`src/rtl/div_pkg.sv`:
```
// Shared constants and types for the sequential restoring divider.
// The optional completion counter is enabled with DIV_PERF_CNT_EN.
package div_pkg;

  localparam int DIV_N = 20;
  localparam int DIV_CNT_W = $clog2(DIV_N);
  localparam logic [DIV_N-1:0] DIV_Q_ONES = '1;

  typedef enum logic [1:0] {
    IDLE,
    CALC,
    DONE
  } div_state_t;

  function automatic int div_cnt_w(input int n);
    return (n > 1) ? $clog2(n) : 1;
  endfunction

endpackage

```
`src/rtl/div_trial_sub.sv`:
```
// Trial subtraction for one restoring-division step.
// Kept apart so the carry structure can change without touching the FSM.
module div_trial_sub #(
  parameter int W = 21
) (
  input  logic [W-1:0] a,
  input  logic [W-1:0] b,
  output logic [W-1:0] diff,
  output logic         borrow
);

  assign {borrow, diff} = {1'b0, a} - {1'b0, b};

endmodule

```
`src/rtl/seq_divider.sv`:
```
// Restoring divider: 2N-bit dividend / N-bit divisor, one quotient bit per clock.
// Define DIV_PERF_CNT_EN to add the perf_count completion counter.
module seq_divider
  import div_pkg::*;
#(
  parameter int N = DIV_N
) (
  input  logic           clk,
  input  logic           rst,
  input  logic           in_valid,
  output logic           in_ready,
  input  logic [2*N-1:0] dividend,
  input  logic [N-1:0]   divisor,
  output logic           out_valid,
  input  logic           out_ready,
  output logic [N-1:0]   quotient,
  output logic [N-1:0]   remainder,
  output logic           div_by_zero,
  output logic           overflow
`ifdef DIV_PERF_CNT_EN
  ,
  output logic [31:0]    perf_count
`endif
);

  localparam int CW = div_cnt_w(N);
  localparam logic [N-1:0] Q_ONES = '1;

  div_state_t state, nxt;

  logic [N:0]    r_q;
  logic [N-1:0]  low_q;
  logic [N-1:0]  dvs_q;
  logic [CW-1:0] cnt_q;

  logic          accept;
  logic          zero_c;
  logic          ovf_c;
  logic          last;
  logic [N:0]    shifted;
  logic [N:0]    trial;
  logic          borrow;
  logic [N:0]    r_nxt;
  logic [N-1:0]  low_nxt;

  assign accept  = in_valid & in_ready;
  assign zero_c  = (divisor == '0);
  assign ovf_c   = (dividend[2*N-1:N] >= divisor);
  assign last    = (cnt_q == CW'(N - 1));
  // R < divisor on entry, so the top bit of R is always zero here
  assign shifted = (N+1)'({r_q, low_q[N-1]});
  assign r_nxt   = borrow ? shifted : trial;
  assign low_nxt = {low_q[N-2:0], ~borrow};

  div_trial_sub #(
    .W (N + 1)
  ) u_sub (
    .a      (shifted),
    .b      ({1'b0, dvs_q}),
    .diff   (trial),
    .borrow (borrow)
  );

  always_ff @(posedge clk or posedge rst) begin
    if (rst) state <= IDLE;
    else     state <= nxt;
  end

  always_comb begin
    nxt       = state;
    in_ready  = 1'b0;
    out_valid = 1'b0;
    unique case (state)
      IDLE: begin
        in_ready = 1'b1;
        if (in_valid)
          nxt = (zero_c | ovf_c) ? DONE : CALC;
      end
      CALC: begin
        if (last) nxt = DONE;
      end
      DONE: begin
        out_valid = 1'b1;
        if (out_ready) nxt = IDLE;
      end
      default: nxt = IDLE;
    endcase
  end

  always_ff @(posedge clk or posedge rst) begin
    if (rst) begin
      r_q         <= '0;
      low_q       <= '0;
      dvs_q       <= '0;
      cnt_q       <= '0;
      quotient    <= '0;
      remainder   <= '0;
      div_by_zero <= 1'b0;
      overflow    <= 1'b0;
    end else if (accept) begin
      div_by_zero <= zero_c;
      overflow    <= ~zero_c & ovf_c;
      dvs_q       <= divisor;
      cnt_q       <= '0;
      r_q         <= {1'b0, dividend[2*N-1:N]};
      low_q       <= dividend[N-1:0];
      if (zero_c | ovf_c) begin
        quotient  <= Q_ONES;
        remainder <= dividend[N-1:0];
      end
    end else if (state == CALC) begin
      r_q   <= r_nxt;
      low_q <= low_nxt;
      cnt_q <= cnt_q + 1'b1;
      if (last) begin
        quotient  <= low_nxt;
        remainder <= r_nxt[N-1:0];
      end
    end
  end

`ifdef DIV_PERF_CNT_EN
  always_ff @(posedge clk or posedge rst) begin
    if (rst)                    perf_count <= '0;
    else if (out_valid & out_ready) perf_count <= perf_count + 32'd1;
  end
`endif

endmodule

```
`config.mk`:
```
export PLATFORM = asap7
export DESIGN_NAME = seq_divider
export DESIGN_NICKNAME = d
export VERILOG_FILES = /design/src/rtl/div_pkg.sv /design/src/rtl/div_trial_sub.sv /design/src/rtl/seq_divider.sv
export SDC_FILE = /design/constraint.sdc
export NUM_CORES = 1
export LEC_CHECK = 0
export ABC_CLOCK_PERIOD_IN_PS = 1190
export BUFFER_PORTS_ARGS = -buffer_cell BUFx2_ASAP7_75t_R
export CELL_PAD_IN_SITES_DETAIL_PLACEMENT = 1
export CELL_PAD_IN_SITES_GLOBAL_PLACEMENT = 2
export CORE_MARGIN = 1.2
export CORE_UTILIZATION = 30
export CORNER = WC
export DETAILED_ROUTE_END_ITERATION = 8
export GPL_TIMING_DRIVEN = 0
export PLACE_DENSITY_LB_ADDON = 0.1
export SYNTH_ARGS = -nofsm -noshare
export SYNTH_HDL_FRONTEND = slang
export SYNTH_SLANG_ARGS = --single-unit
```
`constraint.sdc`:
```
# times in ps, capacitances in fF
create_clock -name clk -period 1190 [get_ports clk]
set_input_delay 119 -clock clk [delete_from_list [all_inputs] [get_ports clk]]
set_output_delay 119 -clock clk [all_outputs]
set_load 2 [all_outputs]
```
Yosys cells after proc, flatten, opt, wreduce, memory -nomap -nowiden
Cells that the tools add are included.
{ "totals": {"regBits": 109, "inputBits": 64} }
{ "classes": {"n_bitwise": 5, "n_mux": 22, "eq_ne": 7, "n_addsub": 2, "magnitude_cmp": 1, "reduce_logical": 6} }
{ "op_table": {"columns": ["operator", "count"], "rows": [
  ["two-way mux 20 bit", 13],
  ["subtractor 21 x 20 -> 22 bit", 1],
  [">= comparator 20 bit", 1],
  ["logical NOT 20 bit", 1],
  ["two-way mux 5 bit", 2],
  ["two-way mux 2 bit", 4],
  ["!= test 2 bit (second input constant)", 3],
  ["one-hot mux 2 bit (3 select lines)", 1],
  ["AND reduction 3 bit", 2],
  ["adder 5 x 1 -> 5 bit (second input constant)", 1],
  ["equality test 5 bit (second input constant)", 1],
  ["nonzero test 2 bit", 2],
  ["bitwise AND 1 bit", 2],
  ["equality test 2 x 1 -> 1 bit (second input constant)", 1],
  ["equality test 2 bit (second input constant)", 1],
  ["logical NOT 2 bit", 1],
  ["two-way mux 1 bit", 2],
  ["!= test 2 x 1 -> 1 bit (second input constant)", 1],
  ["NOT 1 bit", 2],
  ["bitwise OR 1 bit", 1]
]} }

Logic depth before layout (Yosys ltp)
Gate-level depths: netlist of run 1.
{ "logic_depth": {"ltp_word": 5, "mapped_depth": 13, "ltp_nobuf": 12} }

Modules after synthesis
From an unflattened synthesis of run 1, not the netlist that was laid out.
{ "unflattened": {"cells_unflattened": 940, "area_unflattened_um2": 121.743} }
{ "modules_own_cells": {"columns": ["mod", "cells_per_inst", "n_inst", "area_each_um2"], "rows": [
  ["seq_divider", 765, 1, 101.331],
  ["div_trial_sub", 175, 1, 20.412]
]} }

Least setup slack after synthesis of run 1
OpenSTA, ideal clock, no wires.
{ "synth_path": {"path_type": "reg-to-reg", "from": "register dvs_q[0]", "to": "register r_q[14]", "path_buffers": 1, "path_stages_with_launch": 14, "arrival_ps": 620.4, "setup_slack_ps": 558.7, "cell_sequence": "DFFASRHQNx1 > INVx1 > AND2x2 > FAx1 > AO21x1 > AO211x2 > OA211x2 > OR3x1 > AO21x1 > XOR2x2 > AOI211x1 > OR3x1 > AO32x1 > BUFx3"} }
{ "synth_via": {"elab_chain_len": 4} }
{ "synth_lines": {"columns": ["element", "line", "source"], "rows": [
  ["start: declaration", "seq_divider.sv:33", "logic [N-1:0] dvs_q;"],
  ["start signal: assignment", "seq_divider.sv:103", "dvs_q <= divisor;"],
  ["subtractor 21 x 20 -> 22 bit", "div_trial_sub.sv:12", "assign {borrow, diff} = {1'b0, a} - {1'b0, b};"],
  ["two-way mux 20 bit", "seq_divider.sv:52", "assign r_nxt = borrow ? shifted : trial;"],
  ["two-way mux 20 bit", "seq_divider.sv:111", "end else if (state == CALC) begin"],
  ["two-way mux 20 bit", "seq_divider.sv:100", "end else if (accept) begin"],
  ["end signal: assignment", "seq_divider.sv:105", "r_q <= {1'b0, dividend[2*N-1:N]};"],
  ["end signal: assignment", "seq_divider.sv:112", "r_q <= r_nxt;"],
  ["end: declaration", "seq_divider.sv:31", "logic [N:0] r_q;"]
]} }
No other way between the ends. The select of a mux whose other input is x is not followed.
A chain may end at the register's enable or synchronous reset.

Worst setup path after layout of run 1
Same ends and word-level chain as after synthesis.

==> qor.yml, run 1 <==
outcome: "complete, no violations"
final_max_slew_viol_count: 0
fin_crit_ps: 686
dieArea_sq_um: 454
ctsHoldBuffers: 0
fin_worst_skew_ps: 8.90
cts_buffer_depth: 2
ys.flop_type: "DFFASRHQNx1"
syn_area_sq_um: 107
routed_wl_um: 3400
grt_max_degree: 39
power_density_mw_per_mm2: 5220
ioPinCount: 108
syn-instance-count: 775
drive_gt1_frac: 0.352
layout_common_cells: "BUFx2 (140), INVx1 (117), DFFASRHQNx1 (109), TIEHIx1 (109), AO21x1 (70)"
wl_m2_um: 1540
htreeDepth: 3
hold_viol_final: 0
fmax_mhz: 1460
hpwl_um: 2650
grt_setup_unrepaired: "false"
num_rows: 69
worst_pin_slew_ps: 136
cts_tree: "built"
finalCritPeriodShare: 0.577
start_kind: "register"
ys.warnings.count: 1
clockRootBuffer: "BUFx4"
ant_nets: 0
die_w_um: 21.3
crit_path_end_kind: "register"
synth_cell_types: 48
die_h_um: 21.3
ir_worst_vdd_v: 0.00104
r2r_cells: 13
num_vias: 8470
clock-sinks: 109
overflow: 0
syn_area_per_cell_sq_um: 0.138
hp-class: "in -> async"
slew_headroom: 0.575
worstPathArrival_ps: 762
post_drt_wl_per_cell_um: 2.96
ys_seq_elements: 109
crit_type: "reg -> reg"
wl_m4_um: 173
setup_viol_count_final: 0
area_growth_pct: 18.1
antennaDiodeCount: 0
m3_length_um: 1610
avgViaCountPerCell: 7.39
layout_commonest_cell: "BUFx2"
hold_ws_ps: 25.7
place_congestion: 0.563
drc: 0
r2r_slack_ps: 504
worstPathRequired_ps: 1266
cap_violations: 0
drt_pass1_iterations: 4
grt_usage: 0.0893
nets: 1069
nFillCells: 2115
initial_utilization: 0.306
async_reset_ff_frac: 1.00
clk_latency_ps: 104
drt_first_iter_violations: 230
numPortBuffers: 107
cts-resized-gates: 0
p_leak_nw: 1140
seq_area_frac_synth: 0.385
rr_startpoint: "dvs_q[0]"
clk_pin_slew_ps: 52
grt_pass1_wl_um: 4910
setup_tns_ps: 0
coreArea_sq_um: 351
reg2reg_to: "r_q[14]"
cts_made_buffers: 9
path_max_fanout: 4
cts_setup_buffers: 0
grt_pass1_vias: 7873
## sequential cells by signal (all words and copies together) (netlist names)
name / flops
overflow: 1
state: 2
r_q: 20
div_by_zero: 1
quotient: 20
remainder: 20
low_q: 20
dvs_q: 20
cnt_q: 5
## final cells by class
type	count	area, sq um	area share
clock inverters	5	0.948	0.00748
clock buffers	10	0.991	0.00782
plain buffers	45	3.76	0.0297
inverters	123	5.50	0.0434
flip-flops and latches	109	41.3	0.326
tie cells	109	4.77	0.0376
well taps	138	4.02	0.0318
repair buffers	110	8.70	0.0687
multi-input cells	497	56.7	0.448
## metal layers
metal | up-vias | GRT usage | part of all wire
M4 | 66 | 0.0168 | 0.051
M6 | 0 | 0 | 0
M2 | 5007 | 0.225 | 0.45
M3 | 353 | 0.177 | 0.48
M7 | - | 0 | 0
M5 | 0 | 0.0162 | 0.019
M1 | 3044 | - | -
## power by group
part | switching, mW | internal, mW | total, mW
clock network | 0.0315 | 0.0138 | 0.0454
logic | 0.220 | 0.221 | 0.442
registers | 0.0369 | 0.138 | 0.175
total | 0.289 | 0.372 | 0.662
## cells in the mapped netlist, types with 10 or more instances
library cell,n,area share
INVx1,118,0.048
DFFASRHQNx1,109,0.39
AO21x1,70,0.057
NAND2x1,56,0.046
OA21x2,48,0.046
AND3x1,36,0.029
BUFx2,32,0.022
XNOR2x2,31,0.046
AOI22x1,30,0.041
AND2x2,28,0.023
AO32x1,22,0.024
AO221x1,21,0.029
AOI21x1,20,0.022
OA211x2,18,0.020
AO22x1,14,0.017
OR2x2,14,0.011
OR3x1,11,0.0090
MAJx2,10,0.012
## cells by family after synthesis
kind of cell | after synthesis | synth area share
xor+xnor | 42 | 0.0631
flops | 109 | 0.385
other cells | 1 | 0.000408
buf+inv | 168 | 0.0859
simple gates | 169 | 0.144
fa+ha+maj | 11 | 0.0141
compound gates | 275 | 0.307
## critical path, cell delays in order (launching register included)
cell,delay [ps]
DFFASRHQNx1,102
INVx1,33
AND2x2,44
FAx1,36
AO21x1,49
AO211x2,46
OA211x2,63
OR3x1,54
AO21x1,40
XOR2x2,56
AND3x1,43
OR3x1,29
AO32x1,36
BUFx3,26
## worst max-delay path by stage
stage,start,end,slack (ps),cells after the start
3_3_place_gp,rst,quotient[5],325,2
3_5_place_dp,divisor[8],quotient[8],475,13
6_report,dvs_q[0],r_q[14],504,13
5_1_grt,dvs_q[0],r_q[14],476,13
2_1_floorplan,rst,cnt_q[0],558,1
4_1_cts,dvs_q[0],r_q[14],496,13
## through the flow
step                total power [mW]  instance area (sq um)   util  worst slack (ps)  instances
floorplan                      0.536                    112      -               558        883
global placement               0.620                    124  0.353               325       1128
detailed placement             0.621                    125  0.355               475       1131
CTS                            0.666                    127  0.361               496       1146
global route                   0.691                    127  0.361               476       1146
finish                         0.662                    127  0.361               504       1146
(Power assumes the default switching activity.)
==> run 2, diff against run 1 <==
--- a/config.mk
+++ b/config.mk
@@ -5,7 +5,7 @@
 export SDC_FILE = /design/constraint.sdc
 export NUM_CORES = 1
 export LEC_CHECK = 0
-export ABC_CLOCK_PERIOD_IN_PS = 1190
+export ABC_CLOCK_PERIOD_IN_PS = 685
 export BUFFER_PORTS_ARGS = -buffer_cell BUFx2_ASAP7_75t_R
 export CELL_PAD_IN_SITES_DETAIL_PLACEMENT = 1
 export CELL_PAD_IN_SITES_GLOBAL_PLACEMENT = 2
==> constraint.sdc (replaced) <==
# times in ps, capacitances in fF
create_clock -name clk -period 685 [get_ports clk]
set_input_delay 68.5 -clock clk [delete_from_list [all_inputs] [get_ports clk]]
set_output_delay 68.5 -clock clk [all_outputs]
set_load 2 [all_outputs]
==> run 2 against run 1 <==
Combinational power rose by 76%. Routed wire length increased by 0.80%. Clock skew increased by 0.64 ps. Global-route usage is essentially flat. Count of clock-buffer cells in the layout is the same. Fmax up 3.4%. Critical path type unchanged.
==> qor.yml, run 2 (same netlist as run 1, synthesis figures left out) <==
outcome: "complete, no violations"
clk_pin_slew_ps: 50  # -2 ps
ioPinCount: 108  # unchanged
post_drt_wl_per_cell_um: 2.88  # -2.8%
critPathTopFamily: "compound AO/OA/AOI/OAI gates"
cts_tree: "built"
final_core_util: 0.370  # +0.00897
final_max_slew_viol_count: 0  # unchanged
fmax_mhz: 1510  # +3.4%
start_kind: "register"
ir_worst_vdd_v: 0.00185  # +78%
overflow: 0  # unchanged
nFillCells: 2168  # +2.5%
crit_chain: "INVx2 > OA211x2 > OR3x1 > OA211x2 > OR3x1 > AO21x1 > XOR2x2 > AND3x1 > OR3x1 > AO32x1 > BUFx3"
cpMaxStageDelayCell: "DFFASRHQNx1"
place_congestion: 0.563  # unchanged
hp-class: "in -> reg"
critical-path-max-stage-delay_ps: 128  # +26 ps
initial_utilization: 0.306  # unchanged
setup_tns_ps: 0  # unchanged
place_inst: 1131  # unchanged
grt_usage: 0.0897  # +0.000406
layout_common_cells: "BUFx2 (181), INVx1 (116), DFFASRHQNx1 (109), TIEHIx1 (109), AO21x1 (70)"
grt_pass1_vias: 8011  # +1.8%
grt_pass1_wl_um: 4940  # +0.69%
cts_made_buffers: 9  # unchanged
drive_gt1_frac: 0.379  # +0.0269
slew_headroom: 0.585  # +0.00976
worst_pin_slew_ps: 133  # -3.12 ps
layout_commonest_cell: "BUFx2"
clockRootBuffer: "BUFx4"
fin_worst_skew_ps: 9.54  # +0.639 ps
hpwl_um: 2650  # unchanged
r2r_slack_ps: 21  # -482 ps
setup_viol_count_final: 0  # unchanged
hold_viol_final: 0  # unchanged
area_growth_pct: 21.0
nets: 1111  # +3.9%
crit_path_frequent_cell: "OR3x1"
crit_path_end_kind: "register"
die_w_um: 21.3  # unchanged
grt_setup_unrepaired: "false"
num_rows: 69  # unchanged
cts_buffer_depth: 2  # unchanged
antennaDiodeCount: 0  # unchanged
avgViaCountPerCell: 7.26  # -1.8%
ant_nets: 0  # unchanged
stdcell_count: 1188  # +3.7%
clk_latency_ps: 104  # about the same
numPortBuffers: 107  # unchanged
path_max_fanout: 6  # +2
worstPathRequired_ps: 760  # -505 ps
routed_wl_um: 3420  # +0.80%
coreArea_sq_um: 351  # unchanged
num_vias: 8624  # +1.8%
dieArea_sq_um: 454  # unchanged
hold_ws_ps: 8.68  # -17.0 ps
htreeDepth: 3  # unchanged
cap_violations: 0  # unchanged
p_leak_nw: 1180  # +3.7%
finalCritPeriodShare: 0.969  # +0.392
crit_type: "reg -> reg"
die_h_um: 21.3  # unchanged
grt_max_degree: 39  # unchanged
power_density_mw_per_mm2: 8920  # +71%
clock-sinks: 109  # unchanged
drt_pass1_iterations: 4  # unchanged
drt_first_iter_violations: 254  # +10%
fin_crit_ps: 664  # -22.6 ps
worstPathArrival_ps: 739  # -23 ps
drc: 0  # unchanged
critPathBufInv: 2  # unchanged
run 2: cell types whose count changed in the layout (fill, tap and decap cells not counted), sizes merged:
cell,previous run,this run
BUF,165,207
run 2: final timing paths:
check	depth (start not counted)	endpoint	startpoint
max reg2reg	11	r_q[14]	r_q[3]
min reg2reg	1	quotient[19]	low_q[18]
max	11	r_q[14]	r_q[3]
min	3	r_q[0]	dividend[20]
min in group asynchronous	4	r_q[15]	rst
max in group asynchronous	5	low_q[7]	rst
run 2: through the flow:
stage / setup slack (ps) / cell area (sq um) / total power, mW
after global routing: 2.36 / 130 / 1.21
final: 21.3 / 130 / 1.16
after CTS: 0.907 / 129 / 1.16
after floorplan: 53.7 / 112 / 0.930
after detailed placement: 4.33 / 125 / 1.08
after global placement: -130 / 124 / 1.08
run 2: routing by layer:
metal	share of wire	vias to the layer above	track usage	wire length (um)
M4	0.048	65	0.0160	164
M2	0.45	5082	0.226	1560
M7	0	-	0	0
M5	0.020	2	0.0163	70
M6	0	0	0	0
M3	0.48	346	0.178	1630
M1	-	3129	-	-
run 2: area by class of cell:
cell class                 instances  area, sq um  area share
buffer                            45         3.76      0.0290
clock buffer                      10        0.991     0.00763
clock inverter                     5        0.948     0.00730
inverter                         123         5.51      0.0424
multi-input combinational        497         56.8       0.437
sequential                       109         41.3       0.318
tap                              138         4.02      0.0310
tie                              109         4.77      0.0367
timing repair buffer             152         11.8      0.0907
run 2: timing repair:
action,in CTS,in global routing
setup endpoints to repair,1,1
hold endpoints to repair,41,7
gates resized for setup,1,1
pin swaps,1,3
setup buffers,1,4
hold buffers,30,7
gates cloned,0,0
run 2: worst reg2reg max path, stage delays in order, from the launching register on:
cell and delay (ps):
DFFASRHQNx1 128, INVx2 35, OA211x2 67, OR3x1 61
OA211x2 66, OR3x1 50, AO21x1 38, XOR2x2 57
AND3x1 44, OR3x1 29, AO32x1 37, BUFx3 26
run 2: power by group:
group | internal, mW | total (mW) | switching (mW)
Combinational | 0.390 | 0.778 | 0.387
Clock | 0.0241 | 0.0789 | 0.0548
Sequential | 0.239 | 0.302 | 0.0628
Total | 0.653 | 1.16 | 0.504
==> run 3, diff against run 2 <==
--- a/config.mk
+++ b/config.mk
@@ -6,13 +6,13 @@
 export NUM_CORES = 1
 export LEC_CHECK = 0
 export ABC_CLOCK_PERIOD_IN_PS = 685
-export BUFFER_PORTS_ARGS = -buffer_cell BUFx2_ASAP7_75t_R
 export CELL_PAD_IN_SITES_DETAIL_PLACEMENT = 1
 export CELL_PAD_IN_SITES_GLOBAL_PLACEMENT = 2
 export CORE_MARGIN = 1.2
 export CORE_UTILIZATION = 30
 export CORNER = WC
 export DETAILED_ROUTE_END_ITERATION = 8
+export DONT_BUFFER_PORTS = 1
 export GPL_TIMING_DRIVEN = 0
 export PLACE_DENSITY_LB_ADDON = 0.1
 export SYNTH_ARGS = -nofsm -noshare
==> run 3 against run 2 <==
Critical path depth is the same. Core utilization shrank 0.73 points. Flip-flop and latch count is the same. Sequential power is essentially flat. Global-route usage grew 0.44 points. Fmax shrank 0.92%. Worst hold slack lost 1.9 ps. First-iteration DRC count shrank 7.9%. Register-to-register slack lost 6 ps. Setup slack lost 6.2 ps. Sequential share of layout area grew 0.64 points. Clock power grew 4.2%. Largest cell class unchanged.
==> qor.yml, run 3 (same netlist as run 1, synthesis figures left out) <==
num_vias: 8685  # +0.71%
rr_startpoint: "r_q[3]"
cts_buffer_depth: 2  # unchanged
drt_pass1_iterations: 4  # unchanged
finalCritPeriodShare: 0.978  # +0.00902
outcome: "complete, no violations"
grt_max_degree: 39  # unchanged
drive_gt1_frac: 0.359  # -0.0204
path_max_fanout: 6  # unchanged
worstPathRequired_ps: 763  # +3 ps
die_h_um: 21.3  # unchanged
place_ws_ps: 1.25  # -3.07 ps
antennaDiodeCount: 0  # unchanged
layout_commonest_cell: "BUFx2"
ioPinCount: 108  # unchanged
cts_tree: "built"
start_kind: "register"
cpMaxStageDelayCell: "DFFASRHQNx1"
cap_violations: 0  # unchanged
nFillCells: 2088  # -3.7%
num_rows: 69  # unchanged
drc: 0  # unchanged
htreeDepth: 3  # unchanged
p_leak_nw: 1140  # -2.9%
hp-class: "in -> reg"
grt_setup_unrepaired: "false"
crit_path_frequent_cell: "OR3x1"
dieArea_sq_um: 454  # unchanged
clockRootBuffer: "BUFx4"
clock-sinks: 109  # unchanged
hold_viol_final: 0  # unchanged
grt_usage: 0.0942  # +0.00442
grt_pass1_vias: 8188  # +2.2%
grt_pass1_wl_um: 5170  # +4.7%
multiInputGateArea_sq_um: 56.8  # unchanged
worstPathArrival_ps: 748  # +9 ps
post-route-worst-setup-slack_ps: 15.1  # -6.18 ps
die_w_um: 21.3  # unchanged
clk_latency_ps: 106  # +2 ps
crit_path_end_kind: "register"
fmax_mhz: 1490  # -0.92%
avgViaCountPerCell: 7.53  # +3.8%
initial_utilization: 0.306  # unchanged
stdcell_count: 1153  # -2.9%
drt_first_iter_violations: 234  # -7.9%
nets: 1075  # -3.2%
coreArea_sq_um: 351  # unchanged
layout_common_cells: "BUFx2 (145), INVx1 (116), DFFASRHQNx1 (109), TIEHIx1 (109), AO21x1 (70)"
crit_chain: "XNOR2x2 > AND2x2 > OR3x1 > OA211x2 > OR3x1 > AO21x1 > XOR2x2 > AND3x1 > OR3x1 > AO32x1 > BUFx3"
clk_pin_slew_ps: 53  # +3 ps
ant_nets: 0  # unchanged
area_growth_pct: 18.7
place_inst: 1024  # -9.5%
routed_wl_um: 3580  # +4.7%
critical-path-max-stage-delay_ps: 125  # -3 ps
overflow: 0  # unchanged
hpwl_um: 2730  # +2.9%
final_max_slew_viol_count: 0  # unchanged
slew_headroom: 0.558  # -0.0270
cts_made_buffers: 9  # unchanged
ir_worst_vdd_v: 0.00213  # +15%
crit_type: "reg -> reg"
min-delay-start: "dividend[39]"
fin_crit_ps: 670  # +6.18 ps
worst_pin_slew_ps: 141  # +8.65 ps
seq_area_sq_um: 41.3  # unchanged
numPortBuffers: 0  # -100%
fin_worst_skew_ps: 9.28  # -0.260 ps
setup_viol_count_final: 0  # unchanged
setup.worst_path.start: "r_q[3]"
hold_ws_ps: 6.80  # -1.87 ps
post_drt_wl_per_cell_um: 3.11  # +7.9%
p_total_mw: 1.18  # +1.6%
final_core_util: 0.363  # -0.00731
power_density_mw_per_mm2: 9250  # +3.7%
place_congestion: 0.557  # -0.96%
## run 3: critical path: cells and delay by family, from the launching register on
family                    cells  cell delay [ps]
and+or+nand+nor               5              214
xor gates and xnor gates      2              125
AOI/OAI and AO/OA             3              148
DFF                           1              125
buffers and inverters         1               27
## run 3: path summary, 6_finish.rpt
kind | endpoint | slack [ps] | depth (start not counted)
worst max-delay path | r_q[14] | 15 | 11
worst min-delay path | r_q[19] | 7 | 3
worst max register to register | r_q[14] | 15 | 11
worst min register to register | quotient[15] | 77 | 1
max in group asynchronous | low_q[15] | 576 | 4
min in group asynchronous | dvs_q[14] | 29 | 4
## run 3: area by class of cell
type / instances / share of cell area
Tie cell: 109 / 0.0374
Timing Repair Buffer: 116 / 0.0724
Buffer: 45 / 0.0300
Clock buffer: 11 / 0.00916
Clock inverter: 5 / 0.00561
Inverter: 123 / 0.0433
Sequential cell: 109 / 0.325
Multi-Input combinational cell: 497 / 0.446
Tap cell: 138 / 0.0316
## run 3: report_power, final
group          total (mW)  internal (mW)  leakage [nW]  switching (mW)
Combinational       0.792          0.400           833           0.391
Clock              0.0822         0.0275          27.7          0.0546
Sequential          0.303          0.239           284          0.0638
Total                1.18          0.667          1140           0.509
## run 3: stage by stage
| step | area, sq um | TNS (ps) |
|---|---|---|
| 6_report | 127 | 0 |
| 5_1_grt | 127 | 0 |
| 4_1_cts | 127 | 0 |
| 3_5_place_dp | 117 | 0 |
| 3_3_place_gp | 116 | -9735 |
| 2_1_floorplan | 112 | 0 |
## run 3: repair_timing
| item | in CTS | in global routing |
|---|---|---|
| resized for setup | 1 | 3 |
| hold endpoints to repair | 100 | 1 |
| pin swaps | 1 | 3 |
| setup buffers | 3 | 6 |
| hold buffers | 102 | 2 |
| endpoints found under the setup margin | 1 | 9 |
## run 3: metal layers
metal,GRT usage,wire [um],vias to the layer above
M5,0.0219,103,0
M1,-,-,3059
M7,0,0,-
M3,0.189,1710,464
M4,0.0221,253,72
M2,0.225,1520,5090
M6,0,0,0
